`src/rtl/t02_wb_pkg.sv`:
```
// Shared types and constants for the t02 Wishbone-classic master bridge.
// The T02_WB_TIMEOUT_EN build option is consumed by t02_wb_master.sv.
package t02_wb_pkg;

  typedef enum logic [1:0] {
    IDLE = 2'd0,
    BUS  = 2'd1,
    DONE = 2'd2
  } t02_wb_state_t;

  localparam logic [3:0]  WB_SEL_WORD     = 4'hF;
  localparam logic [31:0] WB_TIMEOUT_DATA = 32'hDEAD_BEEF;

endpackage

```
`src/rtl/t02_wb_timeout.sv`:
```
// Bus-cycle watchdog for the t02 Wishbone master; expired is high during the
// TIMEOUT_CYCLES-th consecutive enabled cycle after a clear.
module t02_wb_timeout
  import t02_wb_pkg::*;
#(
  parameter int TIMEOUT_CYCLES = 255
) (
  input  logic clk,
  input  logic rst,
  input  logic clear,
  input  logic enable,
  output logic expired
);

  localparam int CNT_W = $clog2(TIMEOUT_CYCLES + 1);

  logic [CNT_W-1:0] count;

  // Counter parks at the terminal value so expired stays asserted until cleared.
  always_ff @(posedge clk) begin
    if (rst || clear) begin
      count <= '0;
    end else if (enable && !expired) begin
      count <= count + CNT_W'(1);
    end
  end

  assign expired = (count == CNT_W'(TIMEOUT_CYCLES - 1));

endmodule

```
`src/rtl/t02_wb_master.sv`:
```
// CPU request to Wishbone-classic single-transfer bridge.
// Optional bus watchdog enabled by defining T02_WB_TIMEOUT_EN.
module t02_wb_master
  import t02_wb_pkg::*;
#(
  parameter int ADDR_W         = 32,
  parameter int DATA_W         = 32,
  parameter int TIMEOUT_CYCLES = 255
) (
  input  logic                clk,
  input  logic                rst,
  input  logic                Ren,
  input  logic                Wen,
  input  logic [ADDR_W-1:0]   ramaddr,
  input  logic [DATA_W-1:0]   ramstore,
  output logic [DATA_W-1:0]   ramload,
  output logic                busy_o,
  output logic                err_o,
  output logic                cyc_o,
  output logic                stb_o,
  output logic                we_o,
  output logic [ADDR_W-1:0]   adr_o,
  output logic [DATA_W-1:0]   dat_o,
  output logic [DATA_W/8-1:0] sel_o,
  input  logic [DATA_W-1:0]   dat_i,
  input  logic                ack_i
);

  t02_wb_state_t state, state_nxt;

  logic req;
  logic take;
  logic done_ack;
  logic abort;

  assign req      = Ren | Wen;
  assign take     = (state == IDLE) && req;
  assign done_ack = (state == BUS) && ack_i;

`ifdef T02_WB_TIMEOUT_EN
  logic expired;

  t02_wb_timeout #(
    .TIMEOUT_CYCLES(TIMEOUT_CYCLES)
  ) u_timeout (
    .clk    (clk),
    .rst    (rst),
    .clear  (take),
    .enable (state == BUS),
    .expired(expired)
  );

  // A real ack in the expiring cycle still wins over the abort.
  assign abort = (state == BUS) && !ack_i && expired;

  always_ff @(posedge clk) begin
    if (rst) begin
      err_o <= 1'b0;
    end else begin
      err_o <= abort;
    end
  end
`else
  assign abort = 1'b0;
  assign err_o = 1'b0;
`endif

  assign busy_o = (state == BUS) || take;
  assign sel_o  = {(DATA_W/8){1'b1}};

  always_comb begin
    state_nxt = state;
    unique case (state)
      IDLE:    if (req) state_nxt = BUS;
      BUS:     if (ack_i || abort) state_nxt = DONE;
      DONE:    state_nxt = IDLE;
      default: state_nxt = IDLE;
    endcase
  end

  // Wishbone outputs are registered; request fields are frozen at acceptance.
  always_ff @(posedge clk) begin
    if (rst) begin
      state   <= IDLE;
      cyc_o   <= 1'b0;
      stb_o   <= 1'b0;
      we_o    <= 1'b0;
      adr_o   <= '0;
      dat_o   <= '0;
      ramload <= '0;
    end else begin
      state <= state_nxt;
      if (take) begin
        cyc_o <= 1'b1;
        stb_o <= 1'b1;
        we_o  <= Wen;
        adr_o <= ramaddr;
        dat_o <= ramstore;
      end else if (done_ack || abort) begin
        cyc_o <= 1'b0;
        stb_o <= 1'b0;
      end
      if (done_ack && !we_o) begin
        ramload <= dat_i;
      end else if (abort && !we_o) begin
        ramload <= DATA_W'(WB_TIMEOUT_DATA);
      end
    end
  end

endmodule

```
`config.mk`:
```
export PLATFORM = ihp-sg13g2
export DESIGN_NAME = t02_wb_master
export DESIGN_NICKNAME = d
export VERILOG_FILES = /design/src/rtl/t02_wb_pkg.sv /design/src/rtl/t02_wb_timeout.sv /design/src/rtl/t02_wb_master.sv
export SDC_FILE = /design/constraint.sdc
export NUM_CORES = 1
export LEC_CHECK = 0
export BUFFER_PORTS_ARGS = -buffer_cell sg13g2_buf_1
export CAP_MARGIN = 20
export CORE_MARGIN = 20
export CORE_UTILIZATION = 46
export DETAILED_ROUTE_END_ITERATION = 6
export PLACE_DENSITY = 0.75
export SYNTH_ARGS = -nofsm -noshare
export SYNTH_HDL_FRONTEND = slang
export SYNTH_SLANG_ARGS = --single-unit
```
`constraint.sdc`:
```
create_clock -name clk -period 0.95 [get_ports clk]
set_input_delay 0.0475 -clock clk [delete_from_list [all_inputs] [get_ports clk]]
set_output_delay 0.0475 -clock clk [all_outputs]
set_load 0.01 [all_outputs]
```
[Word-level counts from Yosys, hierarchy flattened]
Cells that the tools add are included.
Widths: inputs -> output; s select.
Storage, ports and cells
  flip-flop bits (word level): 100
  bits in latches: 0
  RAM bits: 0
  memory bits (read-only): 0
  memories: 0
Cells by class
  add/subtract/negate cells: 0
  $mul: 0
  divide/modulo/power cells: 0
  magnitude comparators: 0
  equal/unequal tests: 3
  shift-type cells: 0
  muxes and demuxes: 6
  bitwise logic cells: 1
  reduce and logical (&&, ||, !) cells: 8
Operators by type and width (count)
  $mux 32: 1
  $mux 2: 2
  $ne 2x2->1 const B: 2
  $pmux 2 s2: 1
  $logic_and 1x1->1: 3
  $eq 2x1->1 const B: 1
  $logic_not 2->1: 1
  $mux 1: 2
  $reduce_and 2->1: 1
  $reduce_bool 2->1: 1
  $logic_not 1->1: 1
  $logic_or 1x1->1: 1
  $or 1x1->1: 1

[Depth between registers and ports, before layout]
  word-level depth: 4
  mapped depth: 5

[Least setup slack after synthesis]
OpenSTA, ideal clock, no wires.
  path type: register to register
  from: reg state[1]
  to: reg ramload[0]
  setup time: 122 ps
  arrival: 808 ps
  data required time: 828 ps
  path slack: 20 ps
  cell stages (with the launch flop): 5
  path buffers: 1
  clock period less this slack: 930 ps
  cells stage by stage: dfrbpq_1 > nand3b_1 > nor2_2 > buf_8 > mux2_1
Between the ends
  cells in the longest elaborated chain, start to end: 3
RTL lines
  start: declaration: line t02_wb_master.sv:29  | t02_wb_state_t state, state_nxt;
  start signal: assignment: line t02_wb_master.sv:92  | state <= state_nxt;
  $eq 2x1->1: line t02_wb_master.sv:38  | assign done_ack = (state == BUS) && ack_i;
  $logic_and 1x1->1: line t02_wb_master.sv:38
  $logic_and 1x1->1: line t02_wb_master.sv:103  | if (done_ack && !we_o) begin
  end signal: assignment: line t02_wb_master.sv:104  | ramload <= dat_i;
  end signal: assignment: line t02_wb_master.sv:106  | ramload <= DATA_W'(WB_TIMEOUT_DATA);
  end: declaration: line t02_wb_master.sv:16  | output logic [DATA_W-1:0] ramload,
Every way passes these cells.
A chain may end at the register's enable or synchronous reset.

[Worst setup path after layout]
  from: reg state[1]
  to: reg ramload[11]
Same word-level chain as after synthesis.

==> metrics.csv <==
stage,metric,value,unit
global_routing,vias in the first global route,4469,
synth,sequential element share of the synthesized area,0.548,
clock_network,CTS tree,done,
sta,worst slew pin tran,0.171,ns
status,failing checks,max-fanout violations,
setup_path,R2R Setup Slk,0.01,ns
die,Die ar.,32200,µm²
setup_path,CP Capture Type,flip-flop,
global_routing,initial antenna violation count,0,
route,drt first pass iters,4,
setup_path,slowest CP cell,dfrbpq_2,
synth,syn_area_per_cell,20.2,µm²
route,post-route ant nets,0,
worst_hold_path,Hold Path Sink,dat_o[0],
setup_path,kind of critical path,flip-flop to flip-flop,
die,Rows,36,
sta,max-fanout violation count,1,
route,Vias,4027,
power,Lkg Pwr,465,nW
global_routing,GRT Resource Usage Total,0.0888,
layout,NumNets Final,944,
place,DP Worst Slack,-0.216,ns
die,die height,179,µm
layout,synthesis-to-finish area growth,46.7,%
sta,period utilisation layout,0.985,
power,Peak VDD IR,12.3,mV
clock_network,Root Buffer,buf_8,
clock_network,clk sinks,100,
status,status,"complete, but fails checks",
die,die width,179,µm
clock_network,clock slew at reported path FFs,0.03,ns
sta,final hold violations,0,
die,Initial Utilization,0.472,
die,Well-Tap Cells,0,
layout,antenna fix cells,0,
synth,Netlist Area Pre-Place,8940,µm²
power,total power,0.0115,W
setup_path,worst r2r src,state[1],
sta,FMAX,1070,MHz
sta,final setup margin,0.0138,ns
global_routing,total gr overflow,0,
global_routing,first-pass GRT wire length,31.6,mm
sta,# setup viols final,0,
sta,fin crit period,0.936,ns
setup_path,RR Endpoint,ramload[11],
clock_network,H-Tree Depth,4,
clock_network,worst skew pair latency,0.30,ns
synth,Synth Instances,443,
setup_path,Worst path max stage delay,0.19,ns
setup_path,Worst EP required,1.13,ns
power,Pwr Density,875,nW/µm²
sta,max-slew violations,0,
die,I/O Pins,206,
route,DRC Markers,0,
die,Core ar.,18900,µm²
setup_path,worst reg2reg path depth,5,
route,DRT Wirelength,21.2,mm
place,Port Buffers,200,
run,Max-cap violations,0,
clock_network,clk buf depth,2,
route,DR vias/cell,4.72,
worst_hold_path,Hold Path Class,input pin to flip-flop,
setup_path,crit path DAT,1.11,ns
setup_path,"critical path, cell by cell",nand3b_1 -> nor2_2 -> buf_8 -> buf_2 -> mux2_1,
clock_network,total clock buffers created by CTS,17,
sta,Clock Skews,0.00326,ns
synth,Yosys reg bits,100,
setup_path,"Max FO, Critical Path",6,
synth,Netlist cell types,18,
place,RePlAce Congestion,0.585,
setup_path,CP startpoint kind,flip-flop,
place,DP Wirelength,16.9,mm
route,Routed WL per cell,24.8,µm
sta,slew margin rel.,0.932,
global_routing,largest net degree at the start of global routing,17,
layout,Finished Layout Cells,853,
sta,unrepaired setup endpoints after global routing,yes,
worst_hold_path,Hold Startpoint,ramstore[0],
route,Iter 0 DRT Violations,195,
place,Placed Cells incl. Taps,780,
synth,Ys Warns,1,
worst_hold_path,hold depth,3,
layout,fraction of layout cells with a size suffix above 1,0.0703,
[per-layer routing]
layer	wire length, µm	track usage	up-vias
Metal2	11400	0.222	1774
Metal3	9460	0.140	41
Metal4	331	0.00185	0
Metal1	-	-	2212
Metal5	0	0	-
[synthesized netlist by cell type]
cell type / n / area, µm²
buf_1: 23 / 167
nor2_1: 2 / 14.5
mux2_1: 95 / 1720
buf_2: 6 / 54.4
or3_2: 2 / 29.0
nor3_2: 1 / 16.3
a21oi_1: 3 / 27.2
mux2_2: 2 / 39.9
tiehi: 1 / 7.26
tielo: 1 / 7.26
buf_8: 3 / 70.8
inv_1: 1 / 5.44
nand2_1: 1 / 7.26
dfrbpq_1: 100 / 4900
nand3b_1: 1 / 12.7
nor2b_1: 194 / 1760
nor2_2: 1 / 10.9
buf_4: 6 / 87.1
[cells in the final DEF, fill, tap and decap left out, types with 2 or more instances in the layout]
master	n
mux2_2	2
inv_1	13
buf_1	239
nor2_1	2
mux2_1	95
tiehi	104
buf_4	3
a21oi_1	3
buf_16	16
buf_2	16
dlygate4sd3_1	42
nor2b_1	194
dfrbpq_2	2
dfrbpq_1	98
or3_2	2
buf_8	17
[critical path: cells and delay by family, from the launching register on]
| family | cells | cell delay, ns |
|---|---|---|
| mux | 1 | 0.16 |
| flops | 1 | 0.19 |
| simple gates | 2 | 0.27 |
| buf+inv | 2 | 0.20 |
[power breakdown]
part	switching, W	internal (W)
clock network	0.00126	0.00256
logic	0.000588	0.000881
registers	0.0000994	0.00609
total	0.00195	0.00953
[area by class of cell]
type / count / area, µm²
Clock inverter: 12 / 65.3
Clock buffer: 17 / 749
Timing Repair Buffer: 316 / 2990
Inverter: 1 / 5.44
Multi-Input combinational cell: 302 / 3640
Sequential cell: 100 / 4900
Tie cell: 105 / 762
Fill cell: 875 / 5830
[cells by family after synthesis]
group / count (synthesis) / share of synthesized area
AND/OR/NAND/NOR: 202 / 0.207
flip-flops: 100 / 0.548
multiplexers: 97 / 0.197
buffers and inverters: 39 / 0.0430
AO/OA/AOI/OAI: 3 / 0.00304
other: 2 / 0.00162
[worst max path at each step]
stage,start,endpoint,slack (ns)
5_1_grt,state[0],ramload[11],-0.03
3_5_place_dp,rst,adr_o[17],-0.22
6_report,state[1],ramload[11],0.01
3_3_place_gp,state[0],ramload[23],0.03
2_1_floorplan,state[1],ramload[0],0.02
4_1_cts,state[0],ramload[18],0.003
[per-stage QoR]
stage	hold slack [ns]	area [µm²]	utilization	setup TNS, ns
after floorplan	0.176	9690	-	0
after global placement	0.296	11500	0.606	0
after detailed placement	0.295	11500	0.608	-1.34
after CTS	0.000102	13000	0.687	0
after global routing	0.0000197	13100	0.692	-0.286
final	0.00898	13100	0.692	0
[state kept, by name, summed over array words and instances (netlist names)]
register  flops
stb_o         1
state         2
we_o          1
dat_o        32
adr_o        32
ramload      32
[repair_timing]
item / CTS / global route
pin swaps: 0 / 2
resized for setup: 1 / 13
endpoints found under the hold margin: 41 / 1
setup endpoints to repair: 1 / 67
hold buffers: 41 / 1
setup buffers: 0 / 2
Note: power is estimated with default switching activity, not from simulation.
